### src/rtl/weight_loader.sv
// Unpacks 32-bit packed weight words into two sequential 16-bit weight-memory writes,
// with a range check on each load and a one-cycle completion pulse.
module weight_loader #(
    parameter int MAX_WEIGHT_NUM = 8010,
    parameter int ADDR_W         = 16
) (
    input  logic              clk,
    input  logic              rst,
    input  logic              start,
    input  logic [ADDR_W-1:0] weight_count,
    input  logic [ADDR_W-1:0] base_addr,
    input  logic              in_valid,
    input  logic [31:0]       in_data,
    output logic              in_ready,
    output logic              write_weight_signal,
    output logic [ADDR_W-1:0] write_weight_addr,
    output logic [15:0]       write_weight_data,
    output logic              busy,
    output logic              done,
    output logic              error
);

    typedef enum logic [2:0] {
        IDLE  = 3'd0,
        FETCH = 3'd1,
        WR_LO = 3'd2,
        WR_HI = 3'd3,
        DONE  = 3'd4
    } state_t;

    localparam logic [ADDR_W:0] MAX_END = (ADDR_W+1)'(MAX_WEIGHT_NUM);

    state_t            state_r;
    logic [ADDR_W-1:0] cur_addr_r;
    logic [ADDR_W-1:0] remaining_r;
    logic [15:0]       hold_hi_r;
    logic [ADDR_W:0]   end_sum_s;
    logic              reject_s;

    // One extra bit so base+count cannot wrap past the memory depth check.
    assign end_sum_s = {1'b0, base_addr} + {1'b0, weight_count};
    assign reject_s  = (weight_count == ADDR_W'(0)) || (end_sum_s > MAX_END);

    // Load sequencer; every output is a register updated alongside the next state.
    always_ff @(posedge clk) begin
        if (rst) begin
            state_r             <= IDLE;
            cur_addr_r          <= ADDR_W'(0);
            remaining_r         <= ADDR_W'(0);
            hold_hi_r           <= 16'd0;
            in_ready            <= 1'b0;
            write_weight_signal <= 1'b0;
            write_weight_addr   <= ADDR_W'(0);
            write_weight_data   <= 16'd0;
            busy                <= 1'b0;
            done                <= 1'b0;
            error               <= 1'b0;
        end else begin
            case (state_r)
                IDLE: begin
                    if (start) begin
                        if (reject_s) begin
                            error   <= 1'b1;
                            done    <= 1'b1;
                            state_r <= DONE;
                        end else begin
                            error       <= 1'b0;
                            cur_addr_r  <= base_addr;
                            remaining_r <= weight_count;
                            in_ready    <= 1'b1;
                            busy        <= 1'b1;
                            state_r     <= FETCH;
                        end
                    end else begin
                        state_r <= IDLE;
                    end
                end
                FETCH: begin
                    if (in_valid) begin
                        hold_hi_r           <= in_data[31:16];
                        in_ready            <= 1'b0;
                        write_weight_signal <= 1'b1;
                        write_weight_addr   <= cur_addr_r;
                        write_weight_data   <= in_data[15:0];
                        state_r             <= WR_LO;
                    end else begin
                        state_r <= FETCH;
                    end
                end
                WR_LO: begin
                    cur_addr_r  <= cur_addr_r + ADDR_W'(1);
                    remaining_r <= remaining_r - ADDR_W'(1);
                    if (remaining_r == ADDR_W'(1)) begin
                        // Odd count: the high half of the last word is dropped here.
                        write_weight_signal <= 1'b0;
                        write_weight_addr   <= ADDR_W'(0);
                        write_weight_data   <= 16'd0;
                        busy                <= 1'b0;
                        done                <= 1'b1;
                        state_r             <= DONE;
                    end else begin
                        write_weight_addr <= cur_addr_r + ADDR_W'(1);
                        write_weight_data <= hold_hi_r;
                        state_r           <= WR_HI;
                    end
                end
                WR_HI: begin
                    cur_addr_r          <= cur_addr_r + ADDR_W'(1);
                    remaining_r         <= remaining_r - ADDR_W'(1);
                    write_weight_signal <= 1'b0;
                    write_weight_addr   <= ADDR_W'(0);
                    write_weight_data   <= 16'd0;
                    if (remaining_r == ADDR_W'(1)) begin
                        busy    <= 1'b0;
                        done    <= 1'b1;
                        state_r <= DONE;
                    end else begin
                        in_ready <= 1'b1;
                        state_r  <= FETCH;
                    end
                end
                DONE: begin
                    done    <= 1'b0;
                    state_r <= IDLE;
                end
                default: begin
                    in_ready            <= 1'b0;
                    write_weight_signal <= 1'b0;
                    write_weight_addr   <= ADDR_W'(0);
                    write_weight_data   <= 16'd0;
                    busy                <= 1'b0;
                    done                <= 1'b0;
                    state_r             <= IDLE;
                end
            endcase
        end
    end

endmodule

### config.mk
export PLATFORM = ihp-sg13g2
export DESIGN_NAME = weight_loader
export DESIGN_NICKNAME = d
export VERILOG_FILES = /design/src/rtl/weight_loader.sv
export SDC_FILE = /design/constraint.sdc
export NUM_CORES = 1
export LEC_CHECK = 0
export BUFFER_PORTS_ARGS = -buffer_cell sg13g2_buf_4
export CAP_MARGIN = 20
export CORE_MARGIN = 25
export CORE_UTILIZATION = 30
export DETAILED_ROUTE_END_ITERATION = 16
export PLACE_DENSITY = 0.47
export SKIP_CTS_REPAIR_TIMING = 1
export SYNTH_ARGS = -nofsm -noshare
export SYNTH_HDL_FRONTEND = slang
export SYNTH_SLANG_ARGS = --single-unit
### constraint.sdc
create_clock -name clk -period 2.7 [get_ports clk]
set_clock_uncertainty 0.15 [all_clocks]
set_input_delay 0.405 -clock clk [delete_from_list [all_inputs] [get_ports clk]]
set_output_delay 0.405 -clock clk [all_outputs]
set_load 0.02 [all_outputs]
### ihp-sg13g2_excerpts/config.mk
# From ihp-sg13g2/config.mk (excerpt)
# A value set with ?= is a default, which the design's own settings replace.
export DONT_USE_CELLS += \
sg13g2_lgcp_1 \
sg13g2_sighold \
sg13g2_slgcp_1 \
sg13g2_dfrbp_2
export CORE_MARGIN ?= 17.5
export PLACE_DENSITY ?= 0.65
export MIN_ROUTING_LAYER    ?= Metal2
export MAX_ROUTING_LAYER    ?= Metal5
### ihp-sg13g2_excerpts/tech.lef
# From ihp-sg13g2/lef/sg13g2_tech.lef (excerpt)
LAYER Metal2
  TYPE ROUTING ;
  DIRECTION VERTICAL ;
  PITCH 0.48 ;
  WIDTH 0.20 ;
END Metal2
LAYER Metal3
  TYPE ROUTING ;
  DIRECTION HORIZONTAL ;
  PITCH 0.42 ;
  WIDTH 0.20 ;
END Metal3
LAYER Metal4
  TYPE ROUTING ;
  DIRECTION VERTICAL ;
  PITCH 0.48 ;
  WIDTH 0.20 ;
END Metal4
LAYER Metal5
  TYPE ROUTING ;
  DIRECTION HORIZONTAL ;
  PITCH 0.42 ;
  WIDTH 0.20 ;
END Metal5
# From ihp-sg13g2/lef/sg13g2_stdcell.lef (excerpt)
SITE CoreSite
  CLASS CORE ;
  SIZE 0.48 BY 3.78 ;
END CoreSite
### ihp-sg13g2_excerpts/setRC.tcl
# From ihp-sg13g2/setRC.tcl (excerpt)
# Resistance in kohm and capacitance in pF, per um of wire. Final timing uses extracted values instead.
set_layer_rc -layer Metal2 -resistance 2.53519E-03 -capacitance 1.69121E-04
set_layer_rc -layer Metal3 -resistance 1.54329E-03 -capacitance 1.82832E-04
set_layer_rc -layer Metal4 -resistance 6.31424E-04 -capacitance 1.66454E-04
set_layer_rc -layer Metal5 -resistance 6.84051E-04 -capacitance 8.57431E-05
set_wire_rc -signal -resistance 2.07259E-03 -capacitance 1.73072E-04
set_wire_rc -clock -resistance 2.48603E-03 -capacitance 1.44812E-04
### ihp-sg13g2_excerpts/cells.lib
/* Parts of the Liberty data used for synthesis and timing (excerpt, values as in the source). It
   holds, for a selection of cell families, the type with the most instances after synthesis of the
   first run. Some cells of the worst setup path after layout of the first run are included. Delay
   tables are given for some arcs of that path, cut to the rows and columns near its slews and
   loads. Everything else is left out. */
/* ihp-sg13g2/lib/sg13g2_stdcell_typ_1p20V_25C.lib */
library (sg13g2_stdcell_typ_1p20V_25C) {
  delay_model : table_lookup;
  capacitive_load_unit (1,pf);
  leakage_power_unit : "1pW";
  time_unit : "1ns";
  voltage_unit : "1V";
  nom_temperature : 25;
  nom_voltage : 1.2;
  operating_conditions (sg13g2_stdcell_typ_1p20V_25C) {
    process : 1;
    temperature : 25;
    voltage : 1.2;
  }
  lu_table_template (TIMING_DELAY_7x7ds1) {
    variable_1 : input_net_transition;
    variable_2 : total_output_net_capacitance;
  }
  cell (sg13g2_a21oi_1) {
    area : 9.072;
    pin (Y) {
      direction : "output";
      function : "!((A1*A2)+B1)";
      timing () {
        related_pin : "A2";
        timing_sense : negative_unate;
        timing_type : combinational;
        cell_rise (TIMING_DELAY_7x7ds1) {
          index_1 ("0.0186, 0.0966");
          index_2 ("0.001, 0.0234");
          values ( \
            "0.0549455, 0.186451", \
            "0.0831245, 0.219637" \
          );
        }
      }
    }
    pin (A1) {
      direction : "input";
      capacitance : 0.00301392;
    }
    pin (A2) {
      direction : "input";
      capacitance : 0.00304949;
    }
    pin (B1) {
      direction : "input";
      capacitance : 0.00287829;
    }
  }
  cell (sg13g2_and4_2) {
    area : 16.3296;
    pin (X) {
      direction : "output";
      function : "(A*B*C*D)";
      timing () {
        related_pin : "B";
        timing_sense : positive_unate;
        timing_type : combinational;
        cell_rise (TIMING_DELAY_7x7ds1) {
          index_1 ("0.0186, 0.0966");
          index_2 ("0.001, 0.0468");
          values ( \
            "0.155848, 0.25536", \
            "0.186775, 0.286222" \
          );
        }
      }
    }
    pin (A) {
      direction : "input";
      capacitance : 0.00237367;
    }
    pin (B) {
      direction : "input";
      capacitance : 0.00249258;
    }
    pin (C) {
      direction : "input";
      capacitance : 0.00249039;
    }
    pin (D) {
      direction : "input";
      capacitance : 0.0024971;
    }
  }
  cell (sg13g2_buf_1) {
    area : 7.2576;
    pin (X) {
      direction : "output";
      function : "A";
      timing () {
        related_pin : "A";
        timing_sense : positive_unate;
        timing_type : combinational;
        cell_fall (TIMING_DELAY_7x7ds1) {
          index_1 ("0.0186, 0.0966, 0.174");
          index_2 ("0.001, 0.0234, 0.039");
          values ( \
            "0.0526983, 0.107891, 0.142774", \
            "0.0854813, 0.142136, 0.177085", \
            "0.105421, 0.163464, 0.198522" \
          );
        }
      }
    }
    pin (A) {
      direction : "input";
      capacitance : 0.00226339;
    }
  }
  cell (sg13g2_dfrbpq_1) {
    area : 48.9888;
    cell_leakage_power : 510.516;
    pin (Q) {
      direction : "output";
      function : "IQ";
    }
    pin (CLK) {
      direction : "input";
      capacitance : 0.00276968;
    }
    pin (D) {
      direction : "input";
      capacitance : 0.00141962;
    }
    pin (RESET_B) {
      direction : "input";
      capacitance : 0.00508666;
    }
    ff (IQ,IQN) {
      clear : "RESET_B'";
      clocked_on : "CLK";
      next_state : "D";
    }
  }
  cell (sg13g2_nand2_2) {
    area : 10.8864;
    pin (Y) {
      direction : "output";
      function : "!(A*B)";
      timing () {
        related_pin : "B";
        timing_sense : negative_unate;
        timing_type : combinational;
        cell_fall (TIMING_DELAY_7x7ds1) {
          index_1 ("0.174, 0.3294, 0.6408");
          index_2 ("0.001, 0.0468, 0.078");
          values ( \
            "0.0707263, 0.201703, 0.271956", \
            "0.0874377, 0.253501, 0.332187", \
            "0.109149, 0.33448, 0.431088" \
          );
        }
      }
    }
    pin (A) {
      direction : "input";
      capacitance : 0.00559162;
    }
    pin (B) {
      direction : "input";
      capacitance : 0.00571313;
    }
  }
  cell (sg13g2_nor2_1) {
    area : 7.2576;
    cell_leakage_power : 82.9235;
    pin (Y) {
      direction : "output";
      function : "!(A+B)";
    }
    pin (A) {
      direction : "input";
      capacitance : 0.00304068;
    }
    pin (B) {
      direction : "input";
      capacitance : 0.00291906;
    }
  }
  cell (sg13g2_o21ai_1) {
    area : 9.072;
    cell_leakage_power : 126.64;
    pin (Y) {
      direction : "output";
      function : "!((A1+A2)*B1)";
      timing () {
        related_pin : "A2";
        timing_sense : negative_unate;
        timing_type : combinational;
        cell_fall (TIMING_DELAY_7x7ds1) {
          index_1 ("0.0186, 0.0966, 0.174");
          index_2 ("0.001, 0.0234, 0.039");
          values ( \
            "0.0393224, 0.133673, 0.19786", \
            "0.0625656, 0.168741, 0.233757", \
            "0.0752713, 0.197652, 0.26575" \
          );
        }
      }
    }
    pin (A1) {
      direction : "input";
      capacitance : 0.00337155;
    }
    pin (A2) {
      direction : "input";
      capacitance : 0.0033406;
    }
    pin (B1) {
      direction : "input";
      capacitance : 0.00320963;
    }
  }
  cell (sg13g2_or3_1) {
    area : 12.7008;
    pin (X) {
      direction : "output";
      function : "(A+B+C)";
      timing () {
        related_pin : "A";
        timing_sense : positive_unate;
        timing_type : combinational;
        cell_rise (TIMING_DELAY_7x7ds1) {
          index_1 ("0.174, 0.3294, 0.6408");
          index_2 ("0.001, 0.0234");
          values ( \
            "0.133239, 0.202366", \
            "0.174046, 0.245745", \
            "0.231771, 0.310101" \
          );
        }
      }
    }
    pin (A) {
      direction : "input";
      capacitance : 0.00259423;
    }
    pin (B) {
      direction : "input";
      capacitance : 0.00252763;
    }
    pin (C) {
      direction : "input";
      capacitance : 0.00240308;
    }
  }
}
### Word-level counts from Yosys, hierarchy flattened

Cells that the tools add are included.

| operators by class | value |
|---|---|
| add/subtract/negate cells | 3 |
| order comparisons | 1 |
| eq/ne operators | 12 |
| multiplexer cells | 32 |
| bitwise operators | 4 |
| reductions and logical operators | 16 |

Operator list:

| kind | number |
|---|---|
| 16-bit 2-to-1 mux | 8 |
| 16-bit one-hot mux with 3 select lines | 2 |
| 16-bit one-hot mux with 2 select lines | 2 |
| 16-bit by 16-bit adder with 17-bit output | 1 |
| 17-bit by 13-bit > comparator with 1-bit output (second input constant) | 1 |
| 16-bit by 1-bit adder with 16-bit output (second input constant) | 1 |
| 16-bit by 1-bit == test with 1-bit output (second input constant) | 1 |
| 16-bit logical NOT | 1 |
| 16-bit by 1-bit subtractor with 16-bit output (second input constant) | 1 |
| 3-bit 2-to-1 mux | 4 |
| 2-bit != test (second input constant) | 6 |
| 3-bit one-hot mux with 4 select lines | 1 |
| 1-bit 2-to-1 mux | 10 |
| 1-bit one-hot mux with 3 select lines | 3 |
| 4-bit AND reduction | 2 |
| 2-bit OR reduction | 4 |
| 3-bit by 2-bit == test with 1-bit output (second input constant) | 2 |
| 2-bit AND reduction | 3 |
| 3-bit AND reduction | 2 |
| 5-bit AND reduction | 1 |
| 1-bit NOT | 4 |
| 1-bit one-hot mux with 4 select lines | 1 |
| 3-bit by 1-bit == test with 1-bit output (second input constant) | 1 |
| 3-bit == test (second input constant) | 1 |
| 5 further kinds | 5 |

| word-level totals | value |
|---|---|
| register bits after elaboration | 88 |
| output and inout bits | 37 |
| logic and storage cells | 79 |

### Longest topological paths before layout

Gate-level depths: netlist of the first run.

| depth | value |
|---|---|
| word-level depth | 6 |
| gate-level depth with buffers | 12 |

### Worst setup path after synthesis of the first run

Ideal clock, no wire load.

| timing path | value |
|---|---|
| path type | input to register |
| start | input port weight_count[2] |
| end | register remaining_r[14] |
| library setup time | 0.117 ns |
| arrival time | 1.878 ns |
| path slack | 0.555 ns |
| stages | 12 |
| path buffers | 3 |
| path through | buf_8 > a221oi_1 > nor4_2 > a21o_1 > a221oi_1 > or4_2 > nand4_1 > a21o_1 > buf_8 > buf_8 > a221oi_1 > a21o_1 |

| between the ends | value |
|---|---|
| cells in the longest elaborated chain, start to end | 5 |
| elaborated cells on any way between the ends | 6 |
| classes of those cells | 1 x add/sub; 1 x order compare; 1 x eq/ne; 3 x reduce/logical |

RTL lines:

| what | RTL line | text |
|---|---|---|
| start, declared | 10 | `input logic [ADDR_W-1:0] weight_count,` |
| 16-bit by 16-bit adder with 17-bit output | 41 | `assign end_sum_s = {1'b0, base_addr} + {1'b0, weight_count};` |
| 17-bit by 13-bit > comparator with 1-bit output | 42 | `assign reject_s = (weight_count == ADDR_W'(0)) \|\| (end_sum_s > MAX_END);` |
| 1-bit logical OR * | 42 |  |
| 2-bit != test (no line) * | -- |  |
| 3-bit AND reduction (no line) * | -- |  |
| end signal, assigned | 69 | `remaining_r <= weight_count;` |
| end signal, assigned | 92 | `remaining_r <= remaining_r - ADDR_W'(1);` |
| end signal, assigned | 109 | `remaining_r <= remaining_r - ADDR_W'(1);` |
| end, declared | 35 | `logic [ADDR_W-1:0] remaining_r;` |

Mark *: on every way between the ends. The rest lies on a longest branch, timed or not.
A chain may end at the register's enable or synchronous reset.

### Worst setup path after layout of the first run

| timing path | value |
|---|---|
| start | input port weight_count[3] |
| end | register remaining_r[4] |

The elaborated chain is that of the path after synthesis.

### The excerpt's cells in the synthesized netlist of the first run

Cells by type:

| cell | number | area of all instances (µm²) |
|---|---|---|
| nor2_1 | 110 | 798.3 |
| dfrbpq_1 | 88 | 4,311.0 |
| o21ai_1 | 83 | 753.0 |
| a21oi_1 | 80 | 725.8 |
| buf_1 | 65 | 471.7 |
| and4_2 | 1 | 16.3 |
| or3_1 | 1 | 12.7 |
| nand2_2 | 1 | 10.9 |
| other types (26) | 391 | 4,094.2 |
| total | 820 | 11,193.9 |

### Cell delays on the worst setup path of the routed design of the first run

With extracted wires. A load is pins plus wire; the timer also models wire resistance, so a delay can differ from the table's value at that load.

| launch | value |
|---|---|
| path type | input to register |
| arrival at the input port | 0.4050 ns |

Arc by arc:

| cell | arc | edges | wire delay to the input (ns) | input transition (ns) | load (pF) | arc delay (ns) | arrival at the output (ns) |
|---|---|---|---|---|---|---|---|
| buf_4 | A -> X | fall -> fall | 0.0001 | 0.0002 | 0.0200 | 0.0666 | 0.4717 |
| buf_1 | A -> X | fall -> fall | 0.0004 | 0.0286 | 0.0218 | 0.1082 | 0.5802 |
| a21oi_1 | A2 -> Y | fall -> rise | 0.0003 | 0.0755 | 0.0044 | 0.0960 | 0.6764 |
| o21ai_1 | A2 -> Y | rise -> fall | 0.0000 | 0.0660 | 0.0106 | 0.0971 | 0.7736 |
| a21o_1 | B1 -> X | fall -> fall | 0.0001 | 0.0797 | 0.0179 | 0.1643 | 0.9380 |
| a221oi_1 | B2 -> Y | fall -> rise | 0.0003 | 0.0715 | 0.0174 | 0.2735 | 1.2117 |
| or3_1 | A -> X | rise -> rise | 0.0002 | 0.2735 | 0.0077 | 0.1806 | 1.3924 |
| and4_2 | B -> X | rise -> rise | 0.0001 | 0.0480 | 0.0172 | 0.2027 | 1.5952 |
| a21o_1 | A2 -> X | rise -> rise | 0.0002 | 0.0682 | 0.0145 | 0.1483 | 1.7438 |
| buf_1 | A -> X | rise -> rise | 0.0001 | 0.0712 | 0.0548 | 0.2251 | 1.9690 |
| nand2_2 | B -> Y | rise -> fall | 0.0009 | 0.2274 | 0.0154 | 0.1213 | 2.0912 |
| a221oi_1 | B2 -> Y | fall -> rise | 0.0001 | 0.0783 | 0.0032 | 0.1488 | 2.2400 |

| end of the path | value |
|---|---|
| arrival time | 2.2401 ns |
| data required time | 2.7034 ns |
| path slack | 0.4634 ns |

==> results of run 1 <==
-- report_power, final --
group	internal (mW)	total (mW)	switching (mW)
clock	0.896	1.32	0.427
combinational	0.123	0.281	0.158
sequential	1.77	1.78	0.00366
total	2.79	3.38	0.588
-- layer usage --
layer / part of all wire, % / track usage (%)
Metal2: 50 / 15.8
Metal3: 48 / 11.8
Metal4: 2.0 / 0
Metal5: 0.064 / 0
-- per-stage QoR --
step	util (%)	instances	hold WS [ns]	setup WS [ns]	total power, mW
finish	38.2	1033	0.118	0.463	3.38
detailed placement	36.0	1008	0.141	0.199	2.07
global placement	36.0	1008	0.136	0.231	2.07
floorplan	-	907	0.126	0.555	1.97
CTS	38.2	1033	0.0851	0.506	3.42
global route	38.2	1033	0.0815	0.306	3.51
-- cells by family (layout without fill, tap and decap cells) --
logic type,count (synthesis),after routing,share of synthesized area [%]
AOI/OAI and AO/OA,247,247,23.0
other,1,88,0.0648
DFF,88,88,38.5
and+or+nand+nor,358,358,27.2
xor gates and xnor gates,11,11,1.43
buffers and inverters,110,236,9.04
muxes,5,5,0.810
-- layout make-up --
type,count,area [sq um]
tie,88,639
fill,2460,22500
sequential,88,4310
timing repair buffer,188,2170
multi-input combinational,621,5860
clock inverter,8,43.5
clock buffer,17,749
inverter,23,125
-- cell usage after synthesis (4+ instances only) --
cell type / count / share of area (%)
mux2_1: 5 / 0.81
nand4_1: 11 / 1.1
o21ai_1: 83 / 6.7
nor2b_1: 10 / 0.81
inv_1: 23 / 1.1
and3_1: 8 / 0.91
nor3_1: 48 / 3.9
a21o_1: 19 / 2.2
nand2b_1: 32 / 2.6
nor2_1: 110 / 7.1
buf_8: 13 / 2.7
buf_1: 65 / 4.2
nand3b_1: 6 / 0.68
a221oi_1: 40 / 5.2
a22oi_1: 25 / 2.4
xnor2_1: 10 / 1.3
dfrbpq_1: 88 / 39
and2_1: 16 / 1.3
a21oi_1: 80 / 6.5
buf_4: 5 / 0.65
nor4_1: 10 / 0.97
nand2_1: 75 / 4.9
or2_1: 10 / 0.81
nand3_1: 15 / 1.2
buf_2: 4 / 0.32
-- sequential cells by signal (all words and copies together) (netlist names) --
name                 cells
in_ready                 1
write_weight_signal      1
busy                     1
state_r                  3
error                    1
hold_hi_r               16
write_weight_data       16
done                     1
remaining_r             16
write_weight_addr       16
cur_addr_r              16
-- worst min-delay path by stage --
stage / end / start / cells past startpoint
6_report: write_weight_addr[15] / rst / 2
2_1_floorplan: remaining_r[15] / remaining_r[15] / 2
3_3_place_gp: hold_hi_r[6] / hold_hi_r[6] / 2
5_1_grt: hold_hi_r[1] / in_data[17] / 3
4_1_cts: hold_hi_r[2] / in_data[18] / 3
3_5_place_dp: hold_hi_r[5] / hold_hi_r[5] / 2
-- worst max-delay path, cell delays in order --
cell and delay [ns]:
buf_4 0.07, buf_1 0.11, a21oi_1 0.10, o21ai_1 0.10, a21o_1 0.16, a221oi_1 0.27
or3_1 0.18, and4_2 0.20, a21o_1 0.15, buf_1 0.23, nand2_2 0.12, a221oi_1 0.15
==> flow_summary.ini, run 1 <==
[place]
hpwlAfterDp_mm = 24.3
port_buffers = 104
placed_cell_area_sq_um = 13100
place_congestion = 0.504

[critical_path]
timing.rr.start = remaining_r[8]
end_kind = flip-flop
crit_type = primary input to flip-flop
rr_worst_depth = 10
crit_arrival_ns = 2.24
reg2reg_to = write_weight_addr[10]
crit_required_ns = 2.70
startpoint = weight_count[3]
r2r_setup_slack_ns = 0.72
worstSetupStartpointType = primary input
endpoint = remaining_r[4]
crit_fanout = 8

[routing]
wirelength_mm = 29.8
dr.pass1.iters = 5
dr_wl_metal3_mm = 14.2
initialDrtViolationCount = 257
via_count = 6097
antenna_left = 0
metal2_length_mm = 15.0
viasPerCell = 5.90
drcViolationCount = 0
wl_per_cell_um = 28.8
wl_metal4_um = 591

[finish]
drive_gt1_share_pct = 13.1
area.growth.synth_to_final_pct = 24.1
mostFrequentLayoutCell = nor2_1
nets = 1095
postLayoutCellArea_sq_um = 13900
final_cell_mix = nor2_1, buf_4, dfrbpq_1, tiehi, o21ai_1
n_antenna_cell = 0

[logic_synthesis]
ys_seq_area_share_pct = 38.5
yosys_warnings = 1
ys_ff_latch = 88
synth_area_per_cell_sq_um = 13.7
synth_cell_types = 34
synth_ff_type = dfrbpq_1
synthesis.area_sq_um = 11200
synthCells = 820

[clock_tree]
clockBufferDepth = 2
htree_num_levels = 4
clk_pin_slew_ns = 0.03
cts_buffers = 17
clkSinkCount = 88
cts_root_buf = buf_8
cts_tree = built
clk_latency_ns = 0.31

[sta]
rsz0062_at_grt = no
max_freq_mhz = 447
drv_fanout = 1
fin_crit_ns = 2.24
tightest_slew_ns = 0.348
setup_violations = 0
setup_tns_ns = 0
fin_crit_sh_pct = 82.8
slew_violations = 0
final-hold-violation-count = 0
slew_headroom_pct = 86.1

[floorplan]
ios = 105
dieArea_sq_um = 59100
start_util_pct = 30.8
core_sq_um = 36400
nWellTaps = 0
fp-row-count = 50
die_h_um = 243
die_width_um = 243

[global_route]
antenna_found_initial = 0
grt_max_degree = 17
gr-usage-all-layers_pct = 6.82
grt_pass1_wl_mm = 45.7
grt-ovfl-total = 0
first_global_vias = 6594

[hold_path]
hold_path.class = primary input to flip-flop

[job]
cap_viol_max_count = 0

[power_and_ir_drop]
p_leak_nw = 1450
power_density_nw_per_um2 = 243
peakVddDrop_mv = 4.50

[status]
status = finished with violations
violations = max-fanout violations
Power figures use the tool's default switching activity.
==> run 2: changes to the inputs <==
PLACE_DENSITY = 0.49   (was 0.47)
clock period = 2 ns   (was 2.7 ns; I/O delays follow)
==> run 2 against run 1 <==
  * The flow still finishes with violations (max-fanout violations)
  * Count of clock-buffer cells in the layout unchanged
  * Global-route usage up 0.15 points
  * Clock power up 36%
  * Worst setup slack worse by 0.43 ns
  * Power up 38%
  * Critical path depth up 4
  * Non-clock buffer count up 124
  * Design area up 9.1%
  * Final cell count up 12%
  * Die area unchanged
  * Utilization up 3.5 points
==> flow_summary.ini, run 2 (synthesized netlist as in run 1, its figures left out) <==
[global_route]
grt_max_degree = 17
antenna_found_initial = 0
gr-usage-all-layers_pct = 6.97
grt_pass1_wl_mm = 47.0
grt-ovfl-total = 0
first_global_vias = 6901

[power_and_ir_drop]
pwr-share-comb_pct = 9.9
p_int_mw = 3.83
switching_share_pct = 17.9
p_seq_share_pct = 51.4
peakVddDrop_mv = 5.80
power.net_switching_mw = 0.834
pwr-share-clk_pct = 38.7
power_density_nw_per_um2 = 307
p_leak_nw = 1390

[finish]
drive_gt1_share_pct = 14.9
nets = 1219
fin_util_pct = 41.7
final_cell_mix = buf_1, nor2_1, buf_4
area.growth.synth_to_final_pct = 35.4
n_antenna_cell = 0
mostFrequentLayoutCell = buf_1
n_fill_cell = 2397

[clock_tree]
cts_buffers = 17
clockBufferDepth = 2
htree_num_levels = 4
clkSinkCount = 88
cts_root_buf = buf_8
clk_pin_slew_ns = 0.03
cts_tree = built
clk_latency_ns = 0.30

[status]
violations = max-fanout violations
status = finished with violations

[routing]
initialDrtViolationCount = 399
wl_per_cell_um = 26.3
dr.pass1.iters = 4
wirelength_mm = 30.4
drcViolationCount = 0
via_count = 6568
viasPerCell = 5.68
antenna_left = 0

[sta]
max_freq_mhz = 508
setup_violations = 0
tightest_slew_ns = 0.401
holdWs_ns = 0.0177
slew_headroom_pct = 84.0
rsz0062_at_grt = yes
fin_crit_ns = 1.97
drv_fanout = 1
setup_slack_ns = 0.0306
slew_violations = 0
final-hold-violation-count = 0
fin_crit_sh_pct = 98.5

[floorplan]
ios = 105
start_util_pct = 30.8
die_width_um = 243
fp-row-count = 50
dieArea_sq_um = 59100
die_h_um = 243
nWellTaps = 0
core_sq_um = 36400

[critical_path]
worstSetupStartpointType = primary input
r2r_setup_slack_ns = 0.16
end_kind = flip-flop
crit_fanout = 8
crit_type = primary input to flip-flop
crit_arrival_ns = 1.99
crit_required_ns = 2.02

[place]
port_buffers = 104
place_congestion = 0.499
post-place-ws_ns = -0.404
hpwlAfterDp_mm = 25.0

[hold_path]
hold_path.class = primary input to flip-flop

[job]
cap_viol_max_count = 0
==> run 2: power groups by stage <==
stage                     sequential (mW)  combinational, mW  clock (mW)
after floorplan                      2.42              0.241           0
after global placement               2.42              0.438           0
after detailed placement             2.42              0.437           0
after CTS                            2.40              0.440        1.84
after global routing                 2.40              0.516        1.91
final                                2.40              0.464        1.80
==> run 2: path summary, 6_finish.rpt <==
path,end,from,cells past startpoint
worst max-delay path,cur_addr_r[12],base_addr[3],16
worst min-delay path,hold_hi_r[14],rst,2
worst max register to register,write_weight_addr[15],remaining_r[4],10
worst min register to register,hold_hi_r[14],hold_hi_r[14],2
==> run 2: worst max-delay path, cell delays in order <==
cell and delay, ns:
buf_4 0.06, buf_2 0.08, buf_8 0.08, a21oi_1 0.07, o21ai_1 0.09, a21o_1 0.15
buf_2 0.10, a22oi_1 0.09, xnor2_1 0.16, and4_2 0.25, a21o_1 0.14, buf_8 0.09
buf_2 0.08, buf_8 0.08, a21oi_1 0.06, o21ai_1 0.10
==> run 2: area by class of cell <==
cell class / count / area (sq um) / share of cell area (%)
flip-flops and latches: 88 / 4310 / 28.4
repair buffers: 312 / 3400 / 22.4
clock inverters: 8 / 43.5 / 0.287
tie cells: 88 / 639 / 4.21
multi-input cells: 621 / 5890 / 38.9
clock buffers: 17 / 749 / 4.94
inverters: 23 / 125 / 0.826
==> run 2: metrics by stage <==
step / setup TNS, ns / cells / power, mW / instance area, sq um
6_report: 0 / 1157 / 4.66 / 15200
5_1_grt: -0.891 / 1157 / 4.82 / 15200
4_1_cts: -0.605 / 1145 / 4.68 / 14900
3_5_place_dp: -11.54 / 1120 / 2.86 / 14100
3_3_place_gp: -10.91 / 1120 / 2.86 / 14100
2_1_floorplan: 0 / 907 / 2.66 / 11900
==> run 2: routing by layer <==
| layer | track usage [%] | routed length (um) |
|---|---|---|
| Metal5 | 0 | 66 |
| Metal3 | 11.8 | 14000 |
| Metal4 | 0.104 | 507 |
| Metal2 | 16.4 | 15800 |
==> run 3: changes to the inputs <==
BUFFER_PORTS_ARGS = unset   (was -buffer_cell sg13g2_buf_4)
DONT_BUFFER_PORTS = 1   (was unset)
PLACE_DENSITY = 0.44   (was 0.49)
clock period = 2.1 ns   (was 2 ns; I/O delays follow)
==> run 3 against run 2 <==
  * The flow finishes with violations (negative hold slack, max-fanout violations)
  * Combinational power is 43% lower
  * Via count is 9.2% lower
  * Design area is 15% lower
  * Sequential power is 5% lower
  * Utilization is 6.3 points lower
==> flow_summary.ini, run 3 (synthesized netlist as in run 1, its figures left out) <==
[clock_tree]
clkSinkCount = 88
clk_pin_slew_ns = 0.03
clockBufferDepth = 2
cts_buffers = 17
cts_tree = built
clk_latency_ns = 0.30
cts_root_buf = buf_8
htree_num_levels = 4

[place]
port_buffers = 0
placed_cells = 913
hpwlAfterDp_mm = 23.4
place_congestion = 0.504
placed_cell_area_sq_um = 11700

[finish]
n_antenna_cell = 0
postLayoutCellArea_sq_um = 12900
final_cell_mix = nor2_1, dfrbpq_1, tiehi
stdcell_count = 959
drive_gt1_share_pct = 3.75
area.growth.synth_to_final_pct = 14.9
mostFrequentLayoutCell = nor2_1
nets = 1021

[status]
violations = negative hold slack, max-fanout violations
status = finished with violations

[global_route]
gr-usage-all-layers_pct = 6.83
grt_max_degree = 110
grt_pass1_wl_mm = 44.9
grt-ovfl-total = 0
first_global_vias = 6142
antenna_found_initial = 0

[routing]
viasPerCell = 6.22
dr.pass1.iters = 4
wl_per_cell_um = 31.5
via_count = 5965
initialDrtViolationCount = 293
wirelength_mm = 30.2
drcViolationCount = 0
antenna_left = 0

[sta]
setup_violations = 0
fin_crit_ns = 1.90
max_freq_mhz = 528
drv_fanout = 1
slew_violations = 0
holdWs_ns = -0.0554
tightest_slew_ns = 0.309
final-hold-violation-count = 52
slew_headroom_pct = 87.7
fin_crit_sh_pct = 90.2

[critical_path]
reg2reg_to = write_weight_addr[3]
crit_arrival_ns = 1.91
crit_fanout = 9
r2r_setup_slack_ns = 0.22
worstSetupStartpointType = primary input
crit_required_ns = 2.11
startpoint = weight_count[2]
rr_worst_depth = 8
crit_type = primary input to flip-flop
timing.rr.start = remaining_r[8]
endpoint = remaining_r[15]
end_kind = flip-flop

[floorplan]
nWellTaps = 0
core_sq_um = 36400
die_width_um = 243
die_h_um = 243
ios = 105
fp-row-count = 50
dieArea_sq_um = 59100
start_util_pct = 30.8

[power_and_ir_drop]
power_density_nw_per_um2 = 331
p_leak_nw = 1510
peakVddDrop_mv = 13.3

[job]
cap_viol_max_count = 0

[hold_path]
hold_path.class = primary input to flip-flop
[run 3: worst min-delay path by stage]
stage	from	endpoint	slack, ns	depth (start not counted)
3_5_place_dp	hold_hi_r[13]	hold_hi_r[13]	0.14	2
4_1_cts	in_data[17]	hold_hi_r[1]	-0.07	2
6_report	rst	hold_hi_r[10]	-0.06	1
2_1_floorplan	remaining_r[15]	remaining_r[15]	0.13	2
3_3_place_gp	hold_hi_r[13]	hold_hi_r[13]	0.14	2
5_1_grt	rst	hold_hi_r[15]	0.002	1
[run 3: final cells by class]
class / count / area [sq um]
clock inverters: 8 / 43.5
fillers: 2426 / 23500
flip-flops and latches: 88 / 4310
repair buffers: 114 / 1130
tie cells: 88 / 639
multi-input cells: 621 / 5860
clock buffers: 17 / 749
inverters: 23 / 125
[run 3: metrics by stage]
| stage | util (%) | total power, mW | setup slack, ns | TNS, ns |
|---|---|---|---|---|
| final | 35.4 | 4.26 | 0.205 | 0 |
| after global placement | 32.3 | 2.55 | -0.0772 | -0.836 |
| after global routing | 35.4 | 4.40 | -0.00640 | -0.00640 |
| after floorplan | - | 2.53 | 0.0452 | 0 |
| after CTS | 34.4 | 4.29 | 0.183 | 0 |
| after detailed placement | 32.3 | 2.55 | -0.108 | -2.35 |
[run 3: routing by layer]
metal	global-route usage [%]	wire length (um)	vias to the layer above	share of wire, %
Metal5	0	12	-	0.040
Metal4	0	308	6	1.0
Metal1	-	-	3130	-
Metal2	15.6	15400	2749	51
Metal3	12.0	14500	80	48
[run 3: where the power goes]
group / internal, mW / total, mW / switching, mW
logic: 0.119 / 0.265 / 0.146
registers: 2.28 / 2.29 / 0.00790
clock network: 1.15 / 1.71 / 0.556
total: 3.55 / 4.26 / 0.710
[run 3: critical path, cell delays in order]
cell	delay (ns)
a221oi_1	0.07
nor4_2	0.14
a221oi_1	0.19
a21o_1	0.15
a221oi_1	0.21
and4_2	0.26
a21o_1	0.16
buf_8	0.11
buf_1	0.10
a21oi_1	0.07
nor3_1	0.10
